## src/rtl/tl_pkt_pkg.sv

```systemverilog
// Shared definitions for the 16-byte TileLink packet format used between the
// UART bridge, its requesters and the transaction scheduler.
package tl_pkt_pkg;

    localparam int PKT_W = 128;

    // Byte offsets inside a packet (byte 0 lives in bits [7:0])
    localparam int OFF_CHAN  = 0;
    localparam int OFF_OPC   = 1;
    localparam int OFF_SIZE  = 2;
    localparam int OFF_UNION = 3;
    localparam int OFF_ADDR  = 4;
    localparam int OFF_DATA  = 8;

    // Channel identifiers
    localparam logic [2:0] CH_A = 3'd0;
    localparam logic [2:0] CH_D = 3'd3;

    // Opcodes
    localparam logic [3:0] OPC_GET             = 4'd4;
    localparam logic [3:0] OPC_PUT_FULL        = 4'd0;
    localparam logic [3:0] OPC_ACCESS_ACK      = 4'd0;
    localparam logic [3:0] OPC_ACCESS_ACK_DATA = 4'd1;

    // Corrupt flag position inside the opcode byte
    localparam int CORRUPT_BIT = 7;

    // Scheduler FSM states
    typedef enum logic [1:0] {
        ST_IDLE      = 2'd0,
        ST_ISSUE     = 2'd1,
        ST_WAIT_RESP = 2'd2,
        ST_DELIVER   = 2'd3
    } state_e;

    // A packet is a Ch A request (and therefore expects a Ch D reply) when
    // its channel byte is zero.
    function automatic logic is_ch_a(input logic [PKT_W-1:0] p);
        return p[OFF_CHAN*8 +: 8] == {5'd0, CH_A};
    endfunction

    // Response synthesized when the bridge never answers: Ch D,
    // AccessAckData with the corrupt flag, size 0, denied, address/data 0.
    function automatic logic [PKT_W-1:0] timeout_rsp();
        logic [PKT_W-1:0] p;
        p = '0;
        p[OFF_CHAN*8  +: 8] = {5'd0, CH_D};
        p[OFF_OPC*8   +: 8] = {4'd0, OPC_ACCESS_ACK_DATA};
        p[OFF_OPC*8 + CORRUPT_BIT] = 1'b1;
        p[OFF_UNION*8 +: 8] = 8'h01;
        return p;
    endfunction

endpackage

```

## src/rtl/rr_arbiter_2.sv

```systemverilog
// Two-way round-robin arbiter. When both requests are present the port that
// did not win last time is chosen; a lone request always wins.
module rr_arbiter_2 (
    input  logic [1:0] i_req,
    input  logic       i_last_grant,
    output logic [1:0] o_grant
);

    // One-hot grant selection
    always_comb begin
        o_grant = 2'b00;
        case (i_req)
            2'b01:   o_grant = 2'b01;
            2'b10:   o_grant = 2'b10;
            2'b11:   o_grant = i_last_grant ? 2'b01 : 2'b10;
            default: o_grant = 2'b00;
        endcase
    end

endmodule

```

## src/rtl/tl_host_txn_scheduler.sv

```systemverilog
// Shares the UART-to-TileLink bridge between the STL UART client (port 0) and
// the on-FPGA sequencer (port 1). One packet is in flight at a time; a Ch A
// request holds the bridge until its Ch D reply returns (or a watchdog
// synthesizes a denied/corrupt reply) and the reply is handed to the owner.
module tl_host_txn_scheduler
    import tl_pkt_pkg::*;
#(
    parameter int                   TIMEOUT_W      = 24,
    parameter logic [TIMEOUT_W-1:0] TIMEOUT_CYCLES = 24'd1000000,
    parameter int                   CNT_W          = 8
) (
    input  logic             sysclk,
    input  logic             reset,

    input  logic             req0_valid,
    output logic             req0_ready,
    input  logic [PKT_W-1:0] req0_data,

    input  logic             req1_valid,
    output logic             req1_ready,
    input  logic [PKT_W-1:0] req1_data,

    output logic             br_valid,
    input  logic             br_ready,
    output logic [PKT_W-1:0] br_data,

    input  logic             rsp_in_valid,
    output logic             rsp_in_ready,
    input  logic [PKT_W-1:0] rsp_in_data,

    output logic             rsp0_valid,
    input  logic             rsp0_ready,
    output logic [PKT_W-1:0] rsp0_data,

    output logic             rsp1_valid,
    input  logic             rsp1_ready,
    output logic [PKT_W-1:0] rsp1_data,

    output logic             busy,
    output logic [CNT_W-1:0] timeout_count,
    output logic [CNT_W-1:0] stray_count
);

    // Status counters stick at all-ones rather than wrapping.
    function automatic logic [CNT_W-1:0] sat_inc(input logic [CNT_W-1:0] v);
        return (&v) ? v : v + 1'b1;
    endfunction

    state_e                 r_state;
    logic                   r_last_grant;
    logic                   r_owner;
    logic [PKT_W-1:0]       r_pkt_buf;
    logic [PKT_W-1:0]       r_rsp_buf;
    logic [TIMEOUT_W-1:0]   r_timer;
    logic [CNT_W-1:0]       r_timeout_cnt;
    logic [CNT_W-1:0]       r_stray_cnt;

    logic [1:0]             w_grant;
    logic                   w_idle;
    logic                   w_issue;
    logic                   w_wait;
    logic                   w_deliver;
    logic                   w_owner_ready;
    logic                   w_timer_expired;
    logic                   w_timeout_fire;
    logic                   w_stray;

    assign w_idle    = (r_state == ST_IDLE);
    assign w_issue   = (r_state == ST_ISSUE);
    assign w_wait    = (r_state == ST_WAIT_RESP);
    assign w_deliver = (r_state == ST_DELIVER);

    rr_arbiter_2 u_arb (
        .i_req        ({req1_valid, req0_valid}),
        .i_last_grant (r_last_grant),
        .o_grant      (w_grant)
    );

    // A real reply always beats the watchdog in the cycle it expires.
    assign w_timer_expired = (r_timer == '0);
    assign w_timeout_fire  = w_wait && !rsp_in_valid && w_timer_expired;
    assign w_stray         = rsp_in_valid && !w_wait;
    assign w_owner_ready   = r_owner ? rsp1_ready : rsp0_ready;

    // Transaction FSM: arbitrate, issue to bridge, wait for Ch D, deliver
    always_ff @(posedge sysclk or posedge reset) begin
        if (reset) begin
            r_state      <= ST_IDLE;
            r_last_grant <= 1'b1;
            r_owner      <= 1'b0;
            r_pkt_buf    <= '0;
            r_rsp_buf    <= '0;
            r_timer      <= '0;
        end else begin
            case (r_state)
                ST_IDLE: begin
                    if (|w_grant) begin
                        r_pkt_buf    <= w_grant[1] ? req1_data : req0_data;
                        r_owner      <= w_grant[1];
                        r_last_grant <= w_grant[1];
                        r_state      <= ST_ISSUE;
                    end
                end
                ST_ISSUE: begin
                    if (br_ready) begin
                        if (is_ch_a(r_pkt_buf)) begin
                            r_timer <= TIMEOUT_CYCLES - 1'b1;
                            r_state <= ST_WAIT_RESP;
                        end else begin
                            // Non-Ch-A traffic gets no reply from the target
                            r_state <= ST_IDLE;
                        end
                    end
                end
                ST_WAIT_RESP: begin
                    r_timer <= r_timer - 1'b1;
                    if (rsp_in_valid) begin
                        r_rsp_buf <= rsp_in_data;
                        r_state   <= ST_DELIVER;
                    end else if (w_timer_expired) begin
                        r_rsp_buf <= timeout_rsp();
                        r_state   <= ST_DELIVER;
                    end
                end
                ST_DELIVER: begin
                    if (w_owner_ready) begin
                        r_state <= ST_IDLE;
                    end
                end
                default: r_state <= ST_IDLE;
            endcase
        end
    end

    // Saturating counts of watchdog expiries and discarded responses
    always_ff @(posedge sysclk or posedge reset) begin
        if (reset) begin
            r_timeout_cnt <= '0;
            r_stray_cnt   <= '0;
        end else begin
            if (w_timeout_fire) begin
                r_timeout_cnt <= sat_inc(r_timeout_cnt);
            end
            if (w_stray) begin
                r_stray_cnt <= sat_inc(r_stray_cnt);
            end
        end
    end

    // Only the granted port sees ready, and only while idle
    assign req0_ready = w_idle && w_grant[0];
    assign req1_ready = w_idle && w_grant[1];

    assign br_valid = w_issue;
    assign br_data  = w_issue ? r_pkt_buf : '0;

    // Responses are always consumed; out-of-window ones are just counted
    assign rsp_in_ready = 1'b1;

    assign rsp0_valid = w_deliver && !r_owner;
    assign rsp1_valid = w_deliver &&  r_owner;
    assign rsp0_data  = rsp0_valid ? r_rsp_buf : '0;
    assign rsp1_data  = rsp1_valid ? r_rsp_buf : '0;

    assign busy          = !w_idle;
    assign timeout_count = r_timeout_cnt;
    assign stray_count   = r_stray_cnt;

endmodule

```

## config.mk

```make
export PLATFORM = ihp-sg13g2
export DESIGN_NAME = tl_host_txn_scheduler
export DESIGN_NICKNAME = d
export VERILOG_FILES = /design/src/rtl/tl_pkt_pkg.sv /design/src/rtl/rr_arbiter_2.sv /design/src/rtl/tl_host_txn_scheduler.sv
export SDC_FILE = /design/constraint.sdc
export NUM_CORES = 1
export LEC_CHECK = 0
export ABC_CLOCK_PERIOD_IN_PS = 6600
export BUFFER_PORTS_ARGS = -buffer_cell sg13g2_buf_2
export CAP_MARGIN = 20
export CELL_PAD_IN_SITES_DETAIL_PLACEMENT = 1
export CELL_PAD_IN_SITES_GLOBAL_PLACEMENT = 1
export CORE_UTILIZATION = 33
export DETAILED_ROUTE_END_ITERATION = 7
export PLACE_DENSITY = 0.8
export SLEW_MARGIN = 20
export SYNTH_ARGS = -nofsm -noshare
export SYNTH_HDL_FRONTEND = slang
export SYNTH_SLANG_ARGS = --single-unit
export TNS_END_PERCENT = 10
```

## constraint.sdc

```tcl
create_clock -name sysclk -period 6.6 [get_ports sysclk]
set_clock_uncertainty 0.1 [all_clocks]
set_input_delay 1.32 -clock sysclk [delete_from_list [all_inputs] [get_ports sysclk]]
set_output_delay 1.32 -clock sysclk [all_outputs]
set_load 0.01 [all_outputs]
```

; ---- Word level (Yosys, flattened, before mapping)
; Index checks and enable logic that the tools add are counted.
[word_totals]
reg_bits = 300
latchBits = 0
ram_bits = 0
rom_bits = 0
in_bits = 392
word_cells = 68
n_memories = 0
[classes]
add_sub_neg = 3
n_mul = 0
div = 0
magnitude_cmp = 0
eq_ne = 11
shift = 0
muxes = 19
bitwise_logic = 2
reduce_logical = 25
[op_table]
columns = operator, n
row1 = $mux W128, 6
row2 = $mux W24, 2
row3 = $pmux W24 S2, 1
row4 = $logic_not A24 Y1, 1
row5 = $sub A24 B1 Y24 const B, 1
row6 = $add A8 B1 Y8 const B, 2
row7 = $reduce_and A8 Y1, 2
row8 = $mux W2, 7
row9 = $eq A2 B2 Y1 const B, 4
row10 = $logic_not A8 Y1, 1
row11 = $pmux W2 S4, 1
row12 = $reduce_and A2 Y1, 4
row13 = $logic_and A1 B1 Y1, 7
row14 = $ne A2 B1 Y1 const B, 3
row15 = $pmux W2 S3, 1
row16 = $eq A2 B1 Y1 const B, 2
row17 = $logic_not A1 Y1, 4
row18 = $reduce_and A4 Y1, 1
row19 = $reduce_bool A2 Y1, 2
row20 = $ne A3 B2 Y1 const B, 1
row21 = $reduce_and A3 Y1, 1
row22 = $logic_not A2 Y1, 1
row23 = $ne A2 B2 Y1 const B, 1
row24 = $not A1 Y1, 2
row25 = 2 further kinds, 2

; ---- Depth between registers and ports, before layout
; Gate-level depths: netlist of the first run.
[depth]
depth_word = 5
ltp_mapped = 10

; ---- Hierarchy
; Synthesis of the first run repeated with hierarchy kept, for this count alone.
[unflattened]
cells_unflattened = 1983
area_unflattened_um2 = 29607.4
[modules_own_cells]
columns = module, n_inst, cells_each, area_each_um2
row1 = tl_host_txn_scheduler, 1, 1979, 29574.8
row2 = rr_arbiter_2, 1, 4, 32.7

; ---- Worst setup path before layout of the first run
; Ideal clock, no wire load.
[synth_path]
kind = input to output
start = in req0_valid
end = out req1_ready
arrival_time_ps = 1843
slack_ps = 3337
path_stages = 6
cell_sequence = nand2b_1 nand2_1 buf_1 nor2_1 buf_1 buf_1
[synth_via]
elab_chain_cells = 3
[synth_rtl]
columns = element, line
row1 = start: declaration, tl_host_txn_scheduler.sv:15  ; input logic req0_valid,
row2 = $eq A2 B2 Y1 / $eq A2 B1 Y1 (equally long branches), rr_arbiter_2.sv:12  ; case (i_req)
row3 = $pmux W2 S3 (*), rr_arbiter_2.sv:12
row4 = $logic_and A1 B1 Y1 (*), tl_host_txn_scheduler.sv:152  ; assign req1_ready = w_idle && w_grant[1];
row5 = end: declaration, tl_host_txn_scheduler.sv:20  ; output logic req1_ready,
; Every way passes the cells marked *; elsewhere a longest branch is shown, timed or not.

; ---- Worst setup path in the final report of the first run
[layout_path]
start = reg r_state[0]
end = out rsp0_data[120]
[layout_via]
elab_chain_cells = 3
[layout_rtl]
columns = element, line
row1 = start: declaration, tl_host_txn_scheduler.sv:49  ; state_e r_state;
row2 = start signal: assignment, tl_host_txn_scheduler.sv:88  ; r_state <= ST_IDLE;
row3 = start signal: assignment, tl_host_txn_scheduler.sv:101  ; r_state <= ST_ISSUE;
row4 = start signal: assignment, tl_host_txn_scheduler.sv:108  ; r_state <= ST_WAIT_RESP;
row5 = $eq A2 B2 Y1, tl_host_txn_scheduler.sv:71  ; assign w_deliver = (r_state == ST_DELIVER);
row6 = $logic_and A1 B1 Y1, tl_host_txn_scheduler.sv:160  ; assign rsp0_valid = w_deliver && !r_owner;
row7 = $mux W128, tl_host_txn_scheduler.sv:162  ; assign rsp0_data = rsp0_valid ? r_rsp_buf : '0;
row8 = end: declaration, tl_host_txn_scheduler.sv:33  ; output logic [PKT_W-1:0] rsp0_data,
; Every way passes these cells.

==> results.sh, run 1 <==
export IMPL_status="finished clean"
export IMPL_first_pass_iters=5
export IMPL_synthXorXnorAreaFrac_pct=0.625
export IMPL_core_area_mm2=0.0834
export IMPL_ir_drop_v=0.00387
export IMPL_port_buffers=797
export IMPL_vias=16000
export IMPL_worst_hold_slack_ns=0.181
export IMPL_timing_fmax_mhz=274
export IMPL_synth_comb_area_leader="simple AND/OR/NAND/NOR gates"
export IMPL_placed_cells=2593
export IMPL_drt_vias_per_instance=6.04
export IMPL_grt_pass1_vias=16700
export IMPL_crit_required_ns=5.18
export IMPL_hold_class="flip-flop to flip-flop"
export IMPL_cpMaxStageDelayCell="nor2_1"
export IMPL_crit_end="rsp0_data[120]"
export IMPL_cp_startpoint="r_state[0]$_DFFE_PP0P_"
export IMPL_crit_chain="nand2_1 > nor2_1 > buf_1 > buf_1 > buf_1 > buf_1 > buf_1 > and2_1 > buf_2"
export IMPL_crit_arrival_ns=2.23
export IMPL_synth_cells=1717
export IMPL_drc=0
export IMPL_grt_antenna_before_repair=0
export IMPL_die_area_mm2=0.106
export IMPL_reg2regPathDepth=10
export IMPL_p_sw_mw=1.89
export IMPL_hold_viol=0
export IMPL_p_clk_share_pct=23.2
export IMPL_cp_end_kind="output pin"
export IMPL_drtAntennaViolNets=0
export IMPL_sequentialPowerShare_pct=52.2
export IMPL_grt_ovfl_total=0
export IMPL_yosys_warnings=1
export IMPL_mappedNetlistNets=2109
export IMPL_clock_sinks=300
export IMPL_grtUsageTotal_pct=12.2
export IMPL_cts_root_buf="buf_16"
export IMPL_power_total_mw=7.13
export IMPL_grt_setup_unrepaired="false"
export IMPL_criticalPathCategory="flip-flop to output pin"
export IMPL_tightest_slew_ns=0.586
export IMPL_synth_area_mux_share_pct=0.260
export IMPL_grt_pass1_wl_mm=144
export IMPL_synth_top_area_cell="dfrbpq_1"
export IMPL_setup_viol=0
export IMPL_final_common_cell="buf_2"
export IMPL_wire_per_inst_um=38.8
export IMPL_synthTopCellsByArea="dfrbpq_1 53%, and2_1 18%, nand2_1 6.2%"
export IMPL_io_pins=799
export IMPL_p_per_area_mw_per_mm2=189
export IMPL_clock_path_buffers=3
export IMPL_num_tap_cells=0
export IMPL_startpoint_type="flip-flop"
export IMPL_timing_critical_path_mode_cell="buf_1"
export IMPL_finalCritPeriodShare_pct=55.3
export IMPL_die_height_um=326
export IMPL_clk_latency_ns=0.27
export IMPL_dr_first_iter_drc_count=909
export IMPL_min_period_ns=3.65
export IMPL_multi_input_area_mm2=0.0117
export IMPL_ys_ff_latch=300
export IMPL_p_comb_share_pct=24.6
export IMPL_slowest_delay_ns=0.32
export IMPL_rows=76
export IMPL_place_hpwl_mm=86.6
export IMPL_wl_mm=102
export IMPL_cp_max_fo=8
export IMPL_drv_fanout=0
export IMPL_clkTransAtPathRegs_ns=0.03
export IMPL_netlist_area_mm2=0.0279
export IMPL_place_gp_congestion=0.625
export IMPL_p_sw_share_pct=26.5
export IMPL_setup_tns_ns=0
export IMPL_synth_compound_area_share_pct=13.5
export IMPL_r2r_end="r_rsp_buf[78]$_DFFE_PP0P_"
export IMPL_seq_area_mm2=0.0147
export IMPL_r2r_slack_ns=3.91
export IMPL_final_cell_mix="797 x buf_2, 546 x and2_1, 300 x dfrbpq_1"
export IMPL_drv_cap=0
export IMPL_grt_max_degree=9
export IMPL_synthFlopType="dfrbpq_1"
export IMPL_nFillCells=5906
export IMPL_die_w_um=326
export IMPL_ys_types=31
export IMPL_cts_resized_gates=0
export IMPL_cts_made_buffers=47
export IMPL_maxSlewHeadroom_pct=76.6
export IMPL_cts_tree="built"
export IMPL_final_max_slew_viol_count=0
export IMPL_cts_hold_buf=0
export IMPL_p_leak_nw=2860
export IMPL_final_nets=3034
export IMPL_synth_top_area_share_pct=52.7
export IMPL_yosys_area_share_simple_pct=27.5
export IMPL_diodes=0
export IMPL_start_util_pct=33.4
export IMPL_htree_levels=3
export IMPL_synthToLayoutAreaGrowth_pct=34.9
export IMPL_ys_seq_area_share_pct=52.7
export IMPL_cts_setup_buffers=0
export IMPL_layout_drive_gt1_share_pct=32.2
export IMPL_reg2reg_from="r_timer[0]$_DFFE_PP0P_"
export IMPL_final_cells=2643
export IMPL_synth_avg_cell_area_um2=16.2
export IMPL_p_int_mw=5.23
how the worst min path moves through the flow:
stage,slack [ns],endpoint,cells past startpoint,start
floorplan,0.16,r_pkt_buf[100]$_DFFE_PP0P_,2,r_pkt_buf[100]$_DFFE_PP0P_
global placement,0.17,r_pkt_buf[103]$_DFFE_PP0P_,2,r_pkt_buf[103]$_DFFE_PP0P_
detailed placement,0.18,r_pkt_buf[117]$_DFFE_PP0P_,2,r_pkt_buf[117]$_DFFE_PP0P_
CTS,0.18,r_pkt_buf[95]$_DFFE_PP0P_,2,r_pkt_buf[95]$_DFFE_PP0P_
global route,0.20,r_pkt_buf[105]$_DFFE_PP0P_,2,r_pkt_buf[105]$_DFFE_PP0P_
finish,0.18,r_pkt_buf[120]$_DFFE_PP0P_,2,r_pkt_buf[120]$_DFFE_PP0P_
routing by layer:
| metal | wire [um] | vias up | share of wire [%] | global-route usage, % |
|---|---|---|---|---|
| Metal3 | 48800 | 404 | 48 | 20.6 |
| Metal4 | 3240 | 5 | 3.2 | 0.244 |
| Metal1 | - | 7733 | - | - |
| Metal2 | 50400 | 7828 | 49 | 28.5 |
| Metal5 | 34 | - | 0.033 | 0 |
state kept, by name, summed over array words and instances (netlist names):
name and flops:
r_timer 24, r_state 2, stray_count 8, r_owner 1
r_last_grant 1, r_pkt_buf 128, timeout_count 8, r_rsp_buf 128
area by class of cell:
| class | instances | share of cell area (%) |
|---|---|---|
| inverters | 22 | 0.323 |
| flip-flops and latches | 300 | 39.1 |
| clock inverters | 1 | 0.0289 |
| repair buffers | 1023 | 23.6 |
| multi-input cells | 1247 | 31.1 |
| clock buffers | 49 | 5.91 |
| tie cells | 1 | 0.0193 |
power groups by stage:
stage                     clock (mW)  sequential [mW]  combinational, mW
after floorplan                    0             3.59              0.996
after global placement             0             3.71               1.68
after detailed placement           0             3.73               1.75
after CTS                       1.66             3.72               1.76
after global routing            1.73             3.78               1.92
final                           1.65             3.72               1.75
critical path, delay by kind of cell, from the launching register on:
kind                   cells  cell delay, ns
buffers and inverters      6            1.05
DFF                        1            0.26
and+or+nand+nor            3            0.66
cells by family after synthesis:
group / after synthesis
AND/OR/NAND/NOR: 886
AO/OA/AOI/OAI: 345
flip-flops: 300
buffers and inverters: 169
XOR/XNOR: 12
multiplexers: 4
other: 1
cells in the mapped netlist (all sizes together) (2+ instances only):
| cell | instances |
|---|---|
| a21o | 129 |
| a21oi | 54 |
| a22oi | 100 |
| and2 | 546 |
| and3 | 2 |
| buf | 147 |
| dfrbpq | 300 |
| inv | 22 |
| mux2 | 4 |
| nand2 | 240 |
| nand2b | 6 |
| nand3 | 13 |
| nand4 | 9 |
| nor2 | 19 |
| nor2b | 7 |
| nor3 | 19 |
| nor4 | 12 |
| o21ai | 62 |
| or2 | 6 |
| or3 | 2 |
| or4 | 3 |
| xnor2 | 9 |
| xor2 | 3 |
per-stage QoR:
stage | area, um^2 | util, % | setup WS [ns]
final | 37600 | 45.1 | 2.95
after floorplan | 27900 | - | 2.42
after global placement | 35400 | 42.4 | 2.94
after global routing | 37600 | 45.1 | 2.67
after CTS | 37600 | 45.1 | 2.87
after detailed placement | 35400 | 42.4 | 2.95
Power figures use the tool's default switching activity.
==> inputs of run 2 (changes only) <==
--- a/config.mk
+++ b/config.mk
@@ -5,14 +5,14 @@
 export SDC_FILE = /design/constraint.sdc
 export NUM_CORES = 1
 export LEC_CHECK = 0
-export ABC_CLOCK_PERIOD_IN_PS = 6600
+export ABC_CLOCK_PERIOD_IN_PS = 3570
 export BUFFER_PORTS_ARGS = -buffer_cell sg13g2_buf_2
 export CAP_MARGIN = 20
 export CELL_PAD_IN_SITES_DETAIL_PLACEMENT = 1
 export CELL_PAD_IN_SITES_GLOBAL_PLACEMENT = 1
-export CORE_UTILIZATION = 33
+export CORE_UTILIZATION = 37
 export DETAILED_ROUTE_END_ITERATION = 7
-export PLACE_DENSITY = 0.8
+export PLACE_DENSITY = 0.85
 export SLEW_MARGIN = 20
 export SYNTH_ARGS = -nofsm -noshare
 export SYNTH_HDL_FRONTEND = slang
==> constraint.sdc (replaced) <==
create_clock -name sysclk -period 3.57 [get_ports sysclk]
set_clock_uncertainty 0.1 [all_clocks]
set_input_delay 0.714 -clock sysclk [delete_from_list [all_inputs] [get_ports sysclk]]
set_output_delay 0.714 -clock sysclk [all_outputs]
set_load 0.01 [all_outputs]
==> run 2 against run 1 <==
Setup slack got worse by 2.1 ns. Worst hold slack got worse by 0.0012 ns. Clock-buffer cell count did not move. Critical endpoint is now br_data[69]. Die area fell by 9.7%. Global-route usage rose by 0.44 points.
==> results.sh, run 2 (synthesis gave the netlist of run 1 again) <==
export IMPL_r2r_slack_ns=1.31
export IMPL_place_gp_congestion=0.630
export IMPL_die_height_um=310
export IMPL_rows=72
export IMPL_p_per_area_mw_per_mm2=344
export IMPL_timing_fmax_mhz=362
export IMPL_maxSlewHeadroom_pct=79.3
export IMPL_io_pins=799
export IMPL_cts_hold_buf=0
export IMPL_grt_ovfl_total=0
export IMPL_grt_max_degree=9
export IMPL_worst_hold_slack_ns=0.180
export IMPL_hold_start="r_pkt_buf[107]$_DFFE_PP0P_"
export IMPL_cts_setup_buffers=0
export IMPL_die_area_mm2=0.0958
export IMPL_hold_viol=0
export IMPL_cts_resized_gates=0
export IMPL_synthToLayoutAreaGrowth_pct=34.5
export IMPL_wl_metal3_mm=47.0
export IMPL_setup_tns_ns=0
export IMPL_drv_cap=0
export IMPL_core_area_mm2=0.0746
export IMPL_cts_made_buffers=47
export IMPL_p_leak_nw=2310
export IMPL_num_tap_cells=0
export IMPL_reg_top3="r_pkt_buf: 128 flops, r_rsp_buf: 128 flops, r_timer: 24 flops"
export IMPL_vias=15700
export IMPL_r2r_end="r_rsp_buf[59]$_DFFE_PP0P_"
export IMPL_timing_critical_path_mode_cell="buf_1"
export IMPL_post_dp_cell_area_mm2=0.0355
export IMPL_hold_class="flip-flop to flip-flop"
export IMPL_wl_mm=97.5
export IMPL_final_max_slew_viol_count=0
export IMPL_layout_drive_gt1_share_pct=32.2
export IMPL_cts_tree="built"
export IMPL_tightest_slew_ns=0.518
export IMPL_dp_slack_ns=1.09
export IMPL_drv_fanout=0
export IMPL_reg2regPathDepth=8
export IMPL_final_common_cell="buf_2"
export IMPL_status="finished clean"
export IMPL_crit_chain="nor2b_1 > buf_1 > buf_1 > buf_1 > and2_1 > buf_2"
export IMPL_grtUsageTotal_pct=12.6
export IMPL_ir_drop_v=0.00941
export IMPL_place_hpwl_mm=82.8
export IMPL_startpoint_type="flip-flop"
export IMPL_cp_end_kind="output pin"
export IMPL_htree_levels=3
export IMPL_diodes=0
export IMPL_reg2reg_from="r_timer[0]$_DFFE_PP0P_"
export IMPL_setup_viol=0
export IMPL_clk_latency_ns=0.31
export IMPL_crit_arrival_ns=1.95
export IMPL_crit_required_ns=2.76
export IMPL_highest_layer="Metal5"
export IMPL_port_buffers=797
export IMPL_clkTransAtPathRegs_ns=0.03
export IMPL_dr_first_iter_drc_count=869
export IMPL_cp_max_fo=8
export IMPL_min_path_cells=2
export IMPL_drc=0
export IMPL_final_nets=3043
export IMPL_min_to="r_pkt_buf[107]$_DFFE_PP0P_"
export IMPL_clock_sinks=300
export IMPL_wire_per_inst_um=36.8
export IMPL_final_cell_mix="802 x buf_2, 546 x and2_1, 300 x dfrbpq_1"
export IMPL_drtAntennaViolNets=0
export IMPL_wirelength_metal2_mm=48.1
export IMPL_fin_area_mm2=0.0375
export IMPL_criticalPathCategory="flip-flop to output pin"
export IMPL_first_pass_iters=5
export IMPL_grt_antenna_before_repair=0
export IMPL_grt_pass1_wl_mm=137
export IMPL_slowest_delay_ns=0.47
export IMPL_min_period_ns=2.76
export IMPL_finalCritPeriodShare_pct=77.3
export IMPL_route_metal4_wl_mm=2.33
export IMPL_setup_ws_ns=0.810
export IMPL_die_w_um=310
export IMPL_cpMaxStageDelayCell="nor2b_1"
export IMPL_cts_root_buf="buf_8"
export IMPL_drt_vias_per_instance=5.92
export IMPL_start_util_pct=37.4
export IMPL_clock_path_buffers=3
export IMPL_grt_setup_unrepaired="false"
export IMPL_grt_pass1_vias=16700
run 2: per-layer routing:
metal | up-vias | track usage [%]
Metal1 | 7757 | -
Metal2 | 7623 | 29.2
Metal3 | 303 | 21.6
Metal4 | 8 | 0.235
Metal5 | - | 0
run 2: through the flow:
| stage | total power, mW | std cells | util, % |
|---|---|---|---|
| floorplan | 8.46 | 1717 | - |
| global placement | 9.92 | 2602 | 47.5 |
| detailed placement | 10.1 | 2602 | 47.5 |
| CTS | 12.9 | 2652 | 50.3 |
| global route | 13.4 | 2652 | 50.3 |
| finish | 12.9 | 2652 | 50.3 |
run 2: layout make-up:
cell class	instances	area, um^2
multi-input combinational	1247	11700
clock buffer	49	2030
sequential	300	14700
tie	1	7.26
inverter	22	125
fill	5233	37100
timing repair buffer	1032	8940
clock inverter	1	10.9
run 2: worst max-delay path by stage:
stage                                          end  cells past startpoint                   start
after detailed placement               br_data[69]                      6  r_state[0]$_DFFE_PP0P_
after global placement                 br_data[20]                      6  r_state[0]$_DFFE_PP0P_
after global routing                   br_data[73]                      6  r_state[0]$_DFFE_PP0P_
after CTS                              br_data[69]                      6  r_state[0]$_DFFE_PP0P_
final                                  br_data[69]                      6  r_state[0]$_DFFE_PP0P_
after floorplan           r_last_grant$_DFFE_PP1P_                      1                   reset
run 2: power by group:
part	total, mW	switching (mW)	internal, mW
Clock	2.82	1.01	1.81
Combinational	3.20	1.78	1.42
Sequential	6.88	0.612	6.27
Total	12.9	3.40	9.50
run 2: worst max-delay path: cells and delay by family (launching register included):
kind,cells,cell delay (ns)
buffers and inverters,4,0.79
DFF,1,0.25
and+or+nand+nor,2,0.60
